--- config.mk ---
export PLATFORM = ihp-sg13g2
export DESIGN_NAME = alsu_arbiter_flat
export DESIGN_NICKNAME = d
export VERILOG_FILES = /design/src/rtl/alsu_arbiter_if.sv /design/src/rtl/alsu_arbiter.sv /design/src/flat_wrapper.sv
export SDC_FILE = /design/constraint.sdc
export NUM_CORES = 1
export LEC_CHECK = 0
export BUFFER_PORTS_ARGS = -buffer_cell sg13g2_buf_2
export CORE_MARGIN = 25
export CORE_UTILIZATION = 50
export CTS_CLUSTER_SIZE = 6
export DETAILED_ROUTE_END_ITERATION = 8
export GPL_TIMING_DRIVEN = 0
export MAX_ROUTING_LAYER = Metal4
export PLACE_DENSITY = 0.81
export SYNTH_ARGS = -nofsm -noshare
export SYNTH_HDL_FRONTEND = slang
export SYNTH_SLANG_ARGS = --single-unit
--- constraint.sdc ---
create_clock -name i_clk -period 1.1 [get_ports i_clk]
set_input_delay 0.11 -clock i_clk [delete_from_list [all_inputs] [get_ports i_clk]]
set_output_delay 0.11 -clock i_clk [all_outputs]
set_load 0.01 [all_outputs]
--- src/rtl/alsu_arbiter_if.sv ---
// alsu_arbiter_if: bundles the requester, ALSU and response signals of
// alsu_arbiter.
//   req0_*/req1_* : command channels (valid/ready/16-bit cmd)
//   alsu_*        : command fields driven to the shared ALSU, alsu_out result
//   resp_*        : response channel (valid/ready, data, requester id, invalid)
// slave  = arbiter view, master = surrounding fabric/ALSU view.
interface alsu_arbiter_if;
  logic        req0_valid, req0_ready;
  logic [15:0] req0_cmd;
  logic        req1_valid, req1_ready;
  logic [15:0] req1_cmd;

  logic [2:0]  alsu_opcode, alsu_A, alsu_B;
  logic        alsu_cin, alsu_red_op_A, alsu_red_op_B;
  logic        alsu_bypass_A, alsu_bypass_B, alsu_direction, alsu_serial_in;
  logic [5:0]  alsu_out;

  logic        resp_valid, resp_ready;
  logic [5:0]  resp_data;
  logic        resp_id, resp_invalid;

  modport slave (
    input  req0_valid, req0_cmd, req1_valid, req1_cmd, alsu_out, resp_ready,
    output req0_ready, req1_ready,
    output alsu_opcode, alsu_A, alsu_B, alsu_cin, alsu_red_op_A, alsu_red_op_B,
    output alsu_bypass_A, alsu_bypass_B, alsu_direction, alsu_serial_in,
    output resp_valid, resp_data, resp_id, resp_invalid
  );

  modport master (
    output req0_valid, req0_cmd, req1_valid, req1_cmd, alsu_out, resp_ready,
    input  req0_ready, req1_ready,
    input  alsu_opcode, alsu_A, alsu_B, alsu_cin, alsu_red_op_A, alsu_red_op_B,
    input  alsu_bypass_A, alsu_bypass_B, alsu_direction, alsu_serial_in,
    input  resp_valid, resp_data, resp_id, resp_invalid
  );
endinterface

--- src/rtl/alsu_arbiter.sv ---
// alsu_arbiter: shares one ALSU between two requesters. A granted command is
// driven to the ALSU for exactly one cycle, the ALSU latency is waited out,
// the 6-bit result is captured and returned with requester id and an
// invalid-command flag.
//   i_clk     : clock, rising edge
//   i_rst     : synchronous active-high reset
//   bus       : alsu_arbiter_if.slave (requests, ALSU drive, response)
//   o_err_cnt : saturating count of accepted invalid commands
module alsu_arbiter #(
  parameter int RR_EN    = 1,
  parameter int ALSU_LAT = 2,
  parameter int ERR_W    = 8
) (
  input  logic             i_clk,
  input  logic             i_rst,
  alsu_arbiter_if.slave    bus,
  output logic [ERR_W-1:0] o_err_cnt
);

  localparam int CW = (ALSU_LAT > 1) ? $clog2(ALSU_LAT) : 1;
  localparam logic [CW-1:0] LAST = CW'(ALSU_LAT - 1);

  typedef enum logic [1:0] {IDLE, ISSUE, WAIT, RESP} state_t;

  state_t           r_state, w_next;
  logic             r_last_grant;
  logic [15:0]      r_alsu_cmd;
  logic [CW-1:0]    r_wait_cnt;
  logic [5:0]       r_resp_data;
  logic             r_resp_id, r_resp_inv;
  logic [ERR_W-1:0] r_err_cnt;

  logic             w_any, w_gnt, w_hs, w_inv;
  logic [15:0]      w_cmd;
  logic             w_req0_ready, w_req1_ready;

  // Grant: single valid requester wins; on contention either alternate
  // against the last grant or give req0 fixed priority.
  always_comb begin
    w_any = bus.req0_valid | bus.req1_valid;
    if (bus.req0_valid && bus.req1_valid)
      w_gnt = (RR_EN != 0) ? ~r_last_grant : 1'b0;
    else
      w_gnt = bus.req1_valid;
    w_hs  = (r_state == IDLE) && w_any;
    w_cmd = w_gnt ? bus.req1_cmd : bus.req0_cmd;
    // Reduction only legal for AND/XOR; opcodes 6/7 are never legal.
    w_inv = ((w_cmd[5] | w_cmd[4]) & (w_cmd[14] | w_cmd[15])) |
            (w_cmd[14] & w_cmd[15]);
  end

  always_ff @(posedge i_clk) begin
    if (i_rst) r_state <= IDLE;
    else       r_state <= w_next;
  end

  always_comb begin
    w_next       = r_state;
    w_req0_ready = 1'b0;
    w_req1_ready = 1'b0;
    case (r_state)
      IDLE: begin
        w_req0_ready = w_any & ~w_gnt;
        w_req1_ready = w_any &  w_gnt;
        if (w_any) w_next = ISSUE;
      end
      ISSUE: w_next = WAIT;
      WAIT:  if (r_wait_cnt == LAST) w_next = RESP;
      RESP:  if (bus.resp_ready) w_next = IDLE;
      default: w_next = IDLE;
    endcase
  end

  always_ff @(posedge i_clk) begin
    if (i_rst) begin
      r_last_grant <= 1'b1;
      r_alsu_cmd   <= '0;
      r_wait_cnt   <= '0;
      r_resp_data  <= '0;
      r_resp_id    <= 1'b0;
      r_resp_inv   <= 1'b0;
      r_err_cnt    <= '0;
    end else begin
      case (r_state)
        IDLE: if (w_hs) begin
          r_alsu_cmd   <= w_cmd;
          r_resp_id    <= w_gnt;
          r_resp_inv   <= w_inv;
          r_last_grant <= w_gnt;
          if (w_inv && (r_err_cnt != {ERR_W{1'b1}}))
            r_err_cnt <= r_err_cnt + ERR_W'(1);
        end
        ISSUE: begin
          // Back to the all-zero idle command so shifts start from out=0.
          r_alsu_cmd <= '0;
          r_wait_cnt <= '0;
        end
        WAIT: begin
          r_wait_cnt <= r_wait_cnt + CW'(1);
          if (r_wait_cnt == LAST) r_resp_data <= bus.alsu_out;
        end
        default: ;
      endcase
    end
  end

  assign bus.req0_ready     = w_req0_ready;
  assign bus.req1_ready     = w_req1_ready;
  assign bus.alsu_opcode    = r_alsu_cmd[15:13];
  assign bus.alsu_A         = r_alsu_cmd[12:10];
  assign bus.alsu_B         = r_alsu_cmd[9:7];
  assign bus.alsu_cin       = r_alsu_cmd[6];
  assign bus.alsu_red_op_A  = r_alsu_cmd[5];
  assign bus.alsu_red_op_B  = r_alsu_cmd[4];
  assign bus.alsu_bypass_A  = r_alsu_cmd[3];
  assign bus.alsu_bypass_B  = r_alsu_cmd[2];
  assign bus.alsu_direction = r_alsu_cmd[1];
  assign bus.alsu_serial_in = r_alsu_cmd[0];
  assign bus.resp_valid     = (r_state == RESP);
  assign bus.resp_data      = r_resp_data;
  assign bus.resp_id        = r_resp_id;
  assign bus.resp_invalid   = r_resp_inv;
  assign o_err_cnt          = r_err_cnt;

endmodule

--- src/flat_wrapper.sv ---
// flat-port wrapper written by rule: the top's interface ports become plain ports
module alsu_arbiter_flat 
#(
  parameter int RR_EN    = 1,
  parameter int ALSU_LAT = 2,
  parameter int ERR_W    = 8
)
  (i_clk, i_rst, o_err_cnt, bus_req0_valid, bus_req0_cmd, bus_req1_valid, bus_req1_cmd, bus_alsu_out, bus_resp_ready, bus_req0_ready, bus_req1_ready, bus_alsu_opcode, bus_alsu_A, bus_alsu_B, bus_alsu_cin, bus_alsu_red_op_A, bus_alsu_red_op_B, bus_alsu_bypass_A, bus_alsu_bypass_B, bus_alsu_direction, bus_alsu_serial_in, bus_resp_valid, bus_resp_data, bus_resp_id, bus_resp_invalid);
  alsu_arbiter_if bus_i ();
  input  logic i_clk;
  input  logic i_rst;
  output logic [ERR_W-1:0] o_err_cnt;
  input wire logic [$bits(bus_i.req0_valid)-1:0] bus_req0_valid;
  input wire logic [$bits(bus_i.req0_cmd)-1:0] bus_req0_cmd;
  input wire logic [$bits(bus_i.req1_valid)-1:0] bus_req1_valid;
  input wire logic [$bits(bus_i.req1_cmd)-1:0] bus_req1_cmd;
  input wire logic [$bits(bus_i.alsu_out)-1:0] bus_alsu_out;
  input wire logic [$bits(bus_i.resp_ready)-1:0] bus_resp_ready;
  output wire logic [$bits(bus_i.req0_ready)-1:0] bus_req0_ready;
  output wire logic [$bits(bus_i.req1_ready)-1:0] bus_req1_ready;
  output wire logic [$bits(bus_i.alsu_opcode)-1:0] bus_alsu_opcode;
  output wire logic [$bits(bus_i.alsu_A)-1:0] bus_alsu_A;
  output wire logic [$bits(bus_i.alsu_B)-1:0] bus_alsu_B;
  output wire logic [$bits(bus_i.alsu_cin)-1:0] bus_alsu_cin;
  output wire logic [$bits(bus_i.alsu_red_op_A)-1:0] bus_alsu_red_op_A;
  output wire logic [$bits(bus_i.alsu_red_op_B)-1:0] bus_alsu_red_op_B;
  output wire logic [$bits(bus_i.alsu_bypass_A)-1:0] bus_alsu_bypass_A;
  output wire logic [$bits(bus_i.alsu_bypass_B)-1:0] bus_alsu_bypass_B;
  output wire logic [$bits(bus_i.alsu_direction)-1:0] bus_alsu_direction;
  output wire logic [$bits(bus_i.alsu_serial_in)-1:0] bus_alsu_serial_in;
  output wire logic [$bits(bus_i.resp_valid)-1:0] bus_resp_valid;
  output wire logic [$bits(bus_i.resp_data)-1:0] bus_resp_data;
  output wire logic [$bits(bus_i.resp_id)-1:0] bus_resp_id;
  output wire logic [$bits(bus_i.resp_invalid)-1:0] bus_resp_invalid;
  assign bus_i.req0_valid = bus_req0_valid;
  assign bus_i.req0_cmd = bus_req0_cmd;
  assign bus_i.req1_valid = bus_req1_valid;
  assign bus_i.req1_cmd = bus_req1_cmd;
  assign bus_i.alsu_out = bus_alsu_out;
  assign bus_i.resp_ready = bus_resp_ready;
  assign bus_req0_ready = bus_i.req0_ready;
  assign bus_req1_ready = bus_i.req1_ready;
  assign bus_alsu_opcode = bus_i.alsu_opcode;
  assign bus_alsu_A = bus_i.alsu_A;
  assign bus_alsu_B = bus_i.alsu_B;
  assign bus_alsu_cin = bus_i.alsu_cin;
  assign bus_alsu_red_op_A = bus_i.alsu_red_op_A;
  assign bus_alsu_red_op_B = bus_i.alsu_red_op_B;
  assign bus_alsu_bypass_A = bus_i.alsu_bypass_A;
  assign bus_alsu_bypass_B = bus_i.alsu_bypass_B;
  assign bus_alsu_direction = bus_i.alsu_direction;
  assign bus_alsu_serial_in = bus_i.alsu_serial_in;
  assign bus_resp_valid = bus_i.resp_valid;
  assign bus_resp_data = bus_i.resp_data;
  assign bus_resp_id = bus_i.resp_id;
  assign bus_resp_invalid = bus_i.resp_invalid;
  alsu_arbiter #(.RR_EN(RR_EN), .ALSU_LAT(ALSU_LAT), .ERR_W(ERR_W)) u_core (.i_clk(i_clk), .i_rst(i_rst), .bus(bus_i), .o_err_cnt(o_err_cnt));
endmodule
==> results of run 1 <==
per-stage QoR:
| stage | setup TNS, ps | util, % | instances | hold slack (ps) |
|---|---|---|---|---|
| after global routing | -293.8 | 75.91 | 350 | 34.04 |
| after CTS | -132.0 | 74.83 | 345 | 32.29 |
| after detailed placement | -6837 | 67.92 | 317 | 267.9 |
| after global placement | -70.54 | 66.81 | 307 | 279.5 |
| final | -11.56 | 75.91 | 350 | 38.42 |
| after floorplan | 0 | - | 231 | 215.8 |
synthesized netlist by cell type (all sizes together):
cell type and instances:
or2 3, a21oi 15, xor2 1, and3 1, o21ai 9, tiehi 1, or3 3, nand2b 4
nor2b 3, dfrbpq 36, nor2 25, and4 1, nand4 2, or4 2, nor4 1, nor3 6
mux2 19, inv 7, buf 12, and2 5, nand3 1, nand2 22, a22oi 17
registers in the layout (all words and copies together) (netlist names):
signal / flops
u_core.bus.resp_data: 6
u_core.bus.resp_invalid: 1
u_core.r_wait_cnt: 1
u_core.bus.resp_id: 1
u_core.o_err_cnt: 8
u_core.r_state: 2
u_core.r_alsu_cmd: 16
u_core.r_last_grant: 1
routing by layer:
layer	global-route usage [%]	vias up	routed length [µm]
Metal1	-	976	-
Metal2	16.63	809	4735
Metal3	10.29	21	3683
Metal4	0	0	108
Metal5	-	-	0
cell usage in the layout (no fill, tap or decap), types with 9 or more instances in the layout:
| cell | synthesis | final |
|---|---|---|
| buf_1 | 7 | 25 |
| o21ai_1 | 9 | 9 |
| nor2_1 | 24 | 23 |
| nand2_1 | 20 | 19 |
| dfrbpq_1 | 36 | 31 |
| inv_1 | 7 | 10 |
| tiehi | 1 | 36 |
| buf_4 | 0 | 12 |
| buf_2 | 2 | 80 |
| mux2_1 | 19 | 19 |
| a22oi_1 | 17 | 17 |
| a21oi_1 | 15 | 14 |
critical path: cells and delay by family, from the launching register on:
family,cells,cell delay [ps]
AO/OA/AOI/OAI,2,120
flip-flops,1,200
AND/OR/NAND/NOR,3,570
buffers and inverters,1,100
layout make-up:
class | count | area [µm²]
Clock buffer | 9 | 130.6
Sequential cell | 36 | 1773
Timing Repair Buffer | 106 | 1069
Buffer | 12 | 161.5
Clock inverter | 4 | 21.77
Multi-Input combinational cell | 140 | 1490
Inverter | 7 | 39.92
Tie cell | 36 | 261.3
Fill cell | 301 | 1569
path summary, 6_finish.rpt:
check	start	to	slack (ps)	cells after the start
setup / recovery	u_core.o_err_cnt[2]	u_core.o_err_cnt[0]	-10	6
hold / removal	i_rst	u_core.bus.resp_id	40	2
hold reg to reg	u_core.bus.resp_data[3]	u_core.bus.resp_data[3]	300	2
setup reg to reg	u_core.o_err_cnt[2]	u_core.o_err_cnt[0]	-10	6
power by group through the flow:
stage               clock network, W  logic, W  registers, W
floorplan                          0  0.000261       0.00195
global placement                   0  0.000443       0.00194
detailed placement                 0  0.000467       0.00194
CTS                         0.000627  0.000565       0.00192
global route                0.000688  0.000656       0.00193
finish                      0.000617  0.000600       0.00192
cell families (layout without fill, tap and decap cells):
logic type                Yosys count  in the layout  synth area share (%)
and+or+nand+nor                    79             79                 20.49
AOI/OAI and AO/OA                  41             41                 11.80
DFF                                36             36                 51.74
muxes                              19             19                 10.11
buffers and inverters              19            138                 5.217
other                               1             36                0.2129
xor gates and xnor gates            1              1                0.4258
what timing repair did:
| item | CTS | global route |
|---|---|---|
| pin swaps | 8 | 9 |
| endpoints found under the setup margin | 23 | 25 |
| hold buffers | 0 | 0 |
| resized for setup | 28 | 14 |
| setup buffers | 15 | 6 |
==> impl_metrics.yaml, run 1 <==
outcome:
  run_status: "finished with violations"
  failed_checks: "negative setup slack"
power:
  power_per_cell_area_nw_per_um2: 634.4
  swShare_pct: 19.68
  power_w: 0.003138
  p_int_w: 0.002520
  p_switching_w: 0.0006177
  leakage_nw: 130.5
  p_clk_share_pct: 19.7
  ir_worst_vdd_mv: 5.884
  p_comb_share_pct: 19.1
  seq_power_share_pct: 61.2
place:
  io_buffers: 76
  place_worst_setup_slack_ps: -443.0
  dp_hpwl_um: 6456
  dpl_cell_area_um2: 4425
  gp_congestion: 0.7110
global_route:
  grt_max_degree: 9
  grt_antenna_before_repair: 0
  grt_usage_pct: 9.093
  grt_pass1_wl_um: 12690
  first_global_vias: 1915
  overflow: 0
timing:
  worst_pin_slew_ps: 252.0
  max_slew_margin_pct: 89.95
  fin_crit_ps: 1112
  slew_violations: 0
  fanout_violations: 0
  timing.final.crit_share_pct: 101.1
  setup_viol: 1
  rsz0062_at_grt: "yes"
  hold_violations: 0
  max_freq_mhz: 899.6
  setup_ws_ps: -11.56
  fin_skew_ps: 3.680
die:
  taps: 0
  coreArea_um2: 6516
  rows: 21
  fp.dieW_um: 132.6
  dieArea_um2: 17580
  dieHeight_um: 132.6
  ios: 78
  start_util_pct: 52.33
logic_synthesis:
  syn_area_um2: 3409
  synth_area_per_cell_um2: 17.39
  yosysSeqAreaShare_pct: 51.74
  synth_top_area_share_pct: 51.74
  synth.yosys.warnings: 1
  syn_inst: 196
  yosysTopAreaCell: "dfrbpq_1"
  ys_ff_latch: 36
  synth.area.top_cells: "dfrbpq_1, mux2_1, a22oi_1, nor2_1, nand2_1"
  synth_cell_types: 29
worst_setup_path:
  worstPathRequired_ps: 1190
  worstSetupEndpointType: "flip-flop"
  crit_type: "reg -> reg"
  cp_max_fo: 5
  cp_cell_sequence: "and4_2 -> nand4_1 -> nand2_2 -> buf_1 -> o21ai_1 -> a21oi_1"
  worstPathArrival_ps: 1210
  max_stage_delay_ps: 220
  cp-start-kind: "flip-flop"
  slowest_stage: "and4_2"
route:
  wl_um: 8528
  wl_per_cell_um: 24.37
  drc_errors: 0
  vias: 1806
  dr.pass1.iters: 4
  drtIter0Drc: 109
  viasPerCell: 5.160
  ant_nets: 0
clock_network:
  cts_tree: "done"
  cts.sinks: 36
  cts_made_buffers: 9
  ctsLongestPathBuffers: 2
  root_buffer: "buf_4"
  cts.clk_slew.worst_paths_ps: 40
  insertion_delay_ps: 220
  cts_htree_levels: 3
finish:
  synthToLayoutAreaGrowth_pct: 45.08
  stdcell_area_um2: 4946
  nNetsFinal: 391
  drive_gt1_share_pct: 34.29
  num_antenna_cells: 0
min_path:
  holdCritPathClass: "in -> reg"
flow_run:
  maxCapViolCount: 0
Note: power is estimated with default switching activity, not from simulation.
==> run 2, diff against run 1 <==
--- a/config.mk
+++ b/config.mk
@@ -11,7 +11,6 @@
 export CTS_CLUSTER_SIZE = 6
 export DETAILED_ROUTE_END_ITERATION = 8
 export GPL_TIMING_DRIVEN = 0
-export MAX_ROUTING_LAYER = Metal4
 export PLACE_DENSITY = 0.81
 export SYNTH_ARGS = -nofsm -noshare
 export SYNTH_HDL_FRONTEND = slang
==> run 2 against run 1 <==
Count of clock-buffer cells in the layout did not move. Critical path type unchanged. Critical path depth did not move. Highest routed layer is now Metal5. Largest cell class unchanged. Total power barely moved. The run still ends with negative setup slack unresolved.
==> impl_metrics.yaml, run 2 (same netlist as run 1, synthesis figures left out) <==
finish:
  fin_util_pct: 75.91
  layout.cells.most_common_list: "buf_2, tiehi, dfrbpq_1"
  nNetsFinal: 391
  regMostFlops: "u_core.r_alsu_cmd"
  drive_gt1_share_pct: 34.29
  largest_reg_flops: 16
  synthToLayoutAreaGrowth_pct: 45.08
  finalNonFillerCells: 350
  final_common_cell: "buf_2"
  num_antenna_cells: 0
route:
  vias: 1820
  ant_nets: 0
  wl_um: 8526
  drtIter0Drc: 87
  wl_per_cell_um: 24.36
  dr.pass1.iters: 4
  drc_errors: 0
  viasPerCell: 5.200
worst_setup_path:
  crit_type: "reg -> reg"
  cp_max_fo: 5
  r2r_cells: 6
  worstPathArrival_ps: 1200
  rr_endpoint: "u_core.o_err_cnt[0]"
  critPathCapture: "u_core.o_err_cnt[0]"
  cp-startpoint: "u_core.o_err_cnt[2]"
  reg2reg_slack_ps: -10
  worstPathRequired_ps: 1190
  crit-reg2reg-launch: "u_core.o_err_cnt[2]"
  cp-start-kind: "flip-flop"
  worstSetupEndpointType: "flip-flop"
die:
  fp.dieW_um: 132.6
  coreArea_um2: 6516
  dieArea_um2: 17580
  ios: 78
  dieHeight_um: 132.6
  taps: 0
  start_util_pct: 52.33
  rows: 21
power:
  leakage_nw: 130.5
  p_comb_share_pct: 19.2
  seq_power_share_pct: 61.2
  p_clk_share_pct: 19.6
  power_w: 0.003137
  p_switching_w: 0.0006172
  swShare_pct: 19.67
  power_per_cell_area_nw_per_um2: 634.3
  ir_worst_vdd_mv: 5.888
  p_int_w: 0.002520
place:
  gp_congestion: 0.5690
  dp_cells: 317
  io_buffers: 76
  dp_hpwl_um: 6456
global_route:
  overflow: 0
  first_global_vias: 1908
  grt_max_degree: 9
  grt_antenna_before_repair: 0
  grt_usage_pct: 6.536
  grt_pass1_wl_um: 12630
timing:
  worst_pin_slew_ps: 251.6
  setup_viol: 2
  fin_skew_ps: 3.920
  max_slew_margin_pct: 89.96
  fanout_violations: 0
  fin_crit_ps: 1114
  rsz0062_at_grt: "yes"
  timing.final.crit_share_pct: 101.3
  slew_violations: 0
  max_freq_mhz: 897.8
  setup_ws_ps: -13.83
  hold_violations: 0
clock_network:
  ctsHoldBuffers: 0
  cts_htree_levels: 3
  cts.clk_slew.worst_paths_ps: 40
  insertion_delay_ps: 220
  cts_tree: "done"
  cts_made_buffers: 9
  root_buffer: "buf_4"
  ctsLongestPathBuffers: 2
  cts.sinks: 36
min_path:
  holdCritPathClass: "in -> reg"
  min_from: "i_rst"
outcome:
  run_status: "finished with violations"
  failed_checks: "negative setup slack"
flow_run:
  maxCapViolCount: 0
run 2: timing repair:
action                                  4_1_cts  5_1_grt
gates resized for setup                      28       14
hold endpoints to repair                      0        0
endpoints found under the setup margin       23       25
pin swaps                                     8        9
setup buffers                                15        6
run 2: critical path, stage by stage (launching register included):
cell	delay, ps
dfrbpq_1	200
and4_2	220
nand4_1	210
nand2_2	140
buf_1	100
o21ai_1	60
a21oi_1	60
run 2: final cells by class:
type                       count  area [µm²]
fill                         301        1569
clock buffer                   9       130.6
sequential                    36        1773
clock inverter                 4       21.77
tie                           36       261.3
multi-input combinational    140        1490
buffer                        12       161.5
inverter                       7       39.92
timing repair buffer         106        1069
run 2: worst min path at each step:
| stage | endpoint | slack, ps | depth (start not counted) |
|---|---|---|---|
| after floorplan | u_core.bus.resp_data[0] | 220 | 2 |
| after global placement | u_core.bus.resp_data[5] | 280 | 3 |
| after detailed placement | u_core.o_err_cnt[7] | 270 | 2 |
| after CTS | u_core.o_err_cnt[7] | 30 | 2 |
| after global routing | u_core.o_err_cnt[7] | 30 | 2 |
| final | u_core.bus.resp_id | 40 | 2 |
run 2: power by group through the flow:
stage	Sequential, W	Clock [W]	Combinational, W
floorplan	0.00195	0	0.000261
global placement	0.00194	0	0.000443
detailed placement	0.00194	0	0.000467
CTS	0.00192	0.000627	0.000565
global route	0.00193	0.000688	0.000656
finish	0.00192	0.000615	0.000601
run 2: metal layers:
metal | wire, µm | GRT usage [%]
Metal5 | 17 | 0
Metal4 | 118 | 0
Metal3 | 3713 | 10.35
Metal2 | 4677 | 16.50
run 2: stage by stage:
| stage | worst slack [ps] | hold slack (ps) | area [µm²] | setup TNS, ps |
|---|---|---|---|---|
| 2_1_floorplan | 65.29 | 215.8 | 3663 | 0 |
| 3_3_place_gp | -70.54 | 279.5 | 4353 | -70.54 |
| 3_5_place_dp | -443.0 | 267.9 | 4425 | -6837 |
| 4_1_cts | -48.83 | 32.29 | 4875 | -132.0 |
| 5_1_grt | -52.08 | 34.39 | 4946 | -295.4 |
| 6_report | -13.83 | 40.47 | 4946 | -14.69 |
==> run 3, diff against run 2 <==
--- a/config.mk
+++ b/config.mk
@@ -12,6 +12,7 @@
 export DETAILED_ROUTE_END_ITERATION = 8
 export GPL_TIMING_DRIVEN = 0
 export PLACE_DENSITY = 0.81
+export SETUP_SLACK_MARGIN = 0.2
 export SYNTH_ARGS = -nofsm -noshare
 export SYNTH_HDL_FRONTEND = slang
 export SYNTH_SLANG_ARGS = --single-unit
==> run 3 against run 2 <==
The flow still finishes with violations (negative setup slack). Routed wire length is 29% higher. Non-clock buffer count is 17 higher. Core utilization is 8.3 points higher. Critical endpoint is now u_core.o_err_cnt[2].
==> impl_metrics.yaml, run 3 (same netlist as run 1, synthesis figures left out) <==
timing:
  fin_crit_ps: 1187
  rsz0062_at_grt: "yes"
  fin_skew_ps: 7.838
  slew_violations: 0
  finalSetupTns_ps: -686.2
  setup_viol: 17
  hold_violations: 0
  setup_ws_ps: -86.65
  timing.final.crit_share_pct: 107.9
  fanout_violations: 0
  worst_pin_slew_ps: 205.4
  whs_ps: 56.62
  max_slew_margin_pct: 91.81
  max_freq_mhz: 842.7
clock_network:
  cts_made_buffers: 9
  insertion_delay_ps: 220
  cts_tree: "done"
  cts.sinks: 36
  cts_htree_levels: 3
  root_buffer: "buf_4"
  ctsHoldBuffers: 0
  cts.clk_slew.worst_paths_ps: 40
  ctsLongestPathBuffers: 2
power:
  p_int_w: 0.002702
  p_switching_w: 0.0007138
  swShare_pct: 20.89
  seq_power_share_pct: 56.5
  ir_worst_vdd_mv: 21.63
  p_clk_share_pct: 19.5
  p_comb_share_pct: 24.0
  power_w: 0.003416
  leakage_nw: 120.0
  power_per_cell_area_nw_per_um2: 622.6
worst_setup_path:
  cp_cell_sequence: "nand2_2 -> and2_1 -> buf_8 -> buf_16 -> a22oi_1 -> buf_8 -> buf_16 -> nor3_2 -> mux2_1"
  cpLargestDelayFamily: "buffers and inverters"
  crit_type: "reg -> reg"
  max_stage_delay_ps: 190
  worstSetupEndpointType: "flip-flop"
  path_buf_inv: 4
  worstPathRequired_ps: 1200
  slowest_stage: "dfrbpq_2"
  cp-start-kind: "flip-flop"
  worstPathArrival_ps: 1290
  cp_max_fo: 8
min_path:
  holdCritPathClass: "in -> reg"
finish:
  largest_reg_flops: 16
  fin_util_pct: 84.21
  num_antenna_cells: 0
  nNetsFinal: 408
  regMostFlops: "u_core.r_alsu_cmd"
  finalNonFillerCells: 370
  drive_gt1_share_pct: 39.46
  final_common_cell: "buf_2"
  layout.cells.most_common_list: "buf_2, tiehi, dfrbpq_1"
  synthToLayoutAreaGrowth_pct: 60.94
global_route:
  grt_pass1_wl_um: 13380
  grt_usage_pct: 7.010
  first_global_vias: 1906
  overflow: 0
  grt_max_degree: 9
  grt_antenna_before_repair: 0
outcome:
  run_status: "finished with violations"
  failed_checks: "negative setup slack"
die:
  coreArea_um2: 6516
  start_util_pct: 52.33
  fp.dieW_um: 132.6
  taps: 0
  dieHeight_um: 132.6
  dieArea_um2: 17580
  ios: 78
  rows: 21
place:
  dp_hpwl_um: 6754
  io_buffers: 76
  dp_cells: 317
  gp_congestion: 0.5496
route:
  wl_metal4_um: 791
  wl_metal2_um: 6080
  wl_um: 11020
  drtIter0Drc: 183
  viasPerCell: 5.738
  ant_nets: 0
  drc_errors: 0
  wl_per_cell_um: 29.79
  vias: 2123
  dr.pass1.iters: 4
  wl_metal3_um: 4149
flow_run:
  maxCapViolCount: 0
## run 3: cell types whose count changed in the layout (fill, tap and decap cells not counted), moves of 2 or more
cell,change
buf_8,+10
a21oi_2,+5
buf_16,+5
nand2_2,+6
a21oi_1,-5
buf_1,+5
nand2_1,-6
buf_4,-2
buf_2,+2
## run 3: per-stage QoR
step	cell area [µm²]	worst slack, ps
6_report	5487	-86.65
5_1_grt	5487	-156.9
4_1_cts	5055	-43.48
3_5_place_dp	4440	-437.2
3_3_place_gp	4367	-14.89
2_1_floorplan	3678	91.09
## run 3: metal layers
metal / share of wire (%) / global-route usage (%)
Metal3: 38 / 9.867
Metal4: 7.2 / 0
Metal2: 55 / 19.30
Metal5: 0 / 0
## run 3: worst paths after layout
path	startpoint	to	slack [ps]	cells past startpoint
max	u_core.r_last_grant	u_core.o_err_cnt[2]	-90	9
min	bus_alsu_out[3]	u_core.bus.resp_data[3]	60	3
max reg2reg	u_core.r_last_grant	u_core.o_err_cnt[2]	-90	9
min reg2reg	u_core.bus.resp_data[4]	u_core.bus.resp_data[4]	300	2
## run 3: layout make-up
type / count / area [µm²]
clock buffer: 12 / 152.4
buffer: 12 / 239.5
tie: 36 / 261.3
timing repair buffer: 123 / 1457
multi-input combinational: 140 / 1546
clock inverter: 4 / 21.77
sequential: 36 / 1771
inverter: 7 / 38.10
fill: 224 / 1029
## run 3: power groups by stage
stage	Combinational [W]	Sequential, W	Clock [W]
floorplan	0.000262	0.00195	0
finish	0.000820	0.00193	0.000668
detailed placement	0.000470	0.00195	0
global route	0.000875	0.00193	0.000736
CTS	0.000638	0.00192	0.000669
global placement	0.000443	0.00194	0
## run 3: worst reg2reg max path, stage by stage, from the launching register on
cell	delay, ps
dfrbpq_2	190
nand2_2	40
and2_1	110
buf_8	90
buf_16	70
a22oi_1	130
buf_8	120
buf_16	80
nor3_2	80
mux2_1	180
## run 3: repair_timing
| item | CTS | global route |
|---|---|---|
| setup buffers | 19 | 18 |
| endpoints found under the setup margin | 30 | 33 |
| cloned | 0 | 0 |
| pin swaps | 21 | 17 |
| gates resized for setup | 43 | 38 |
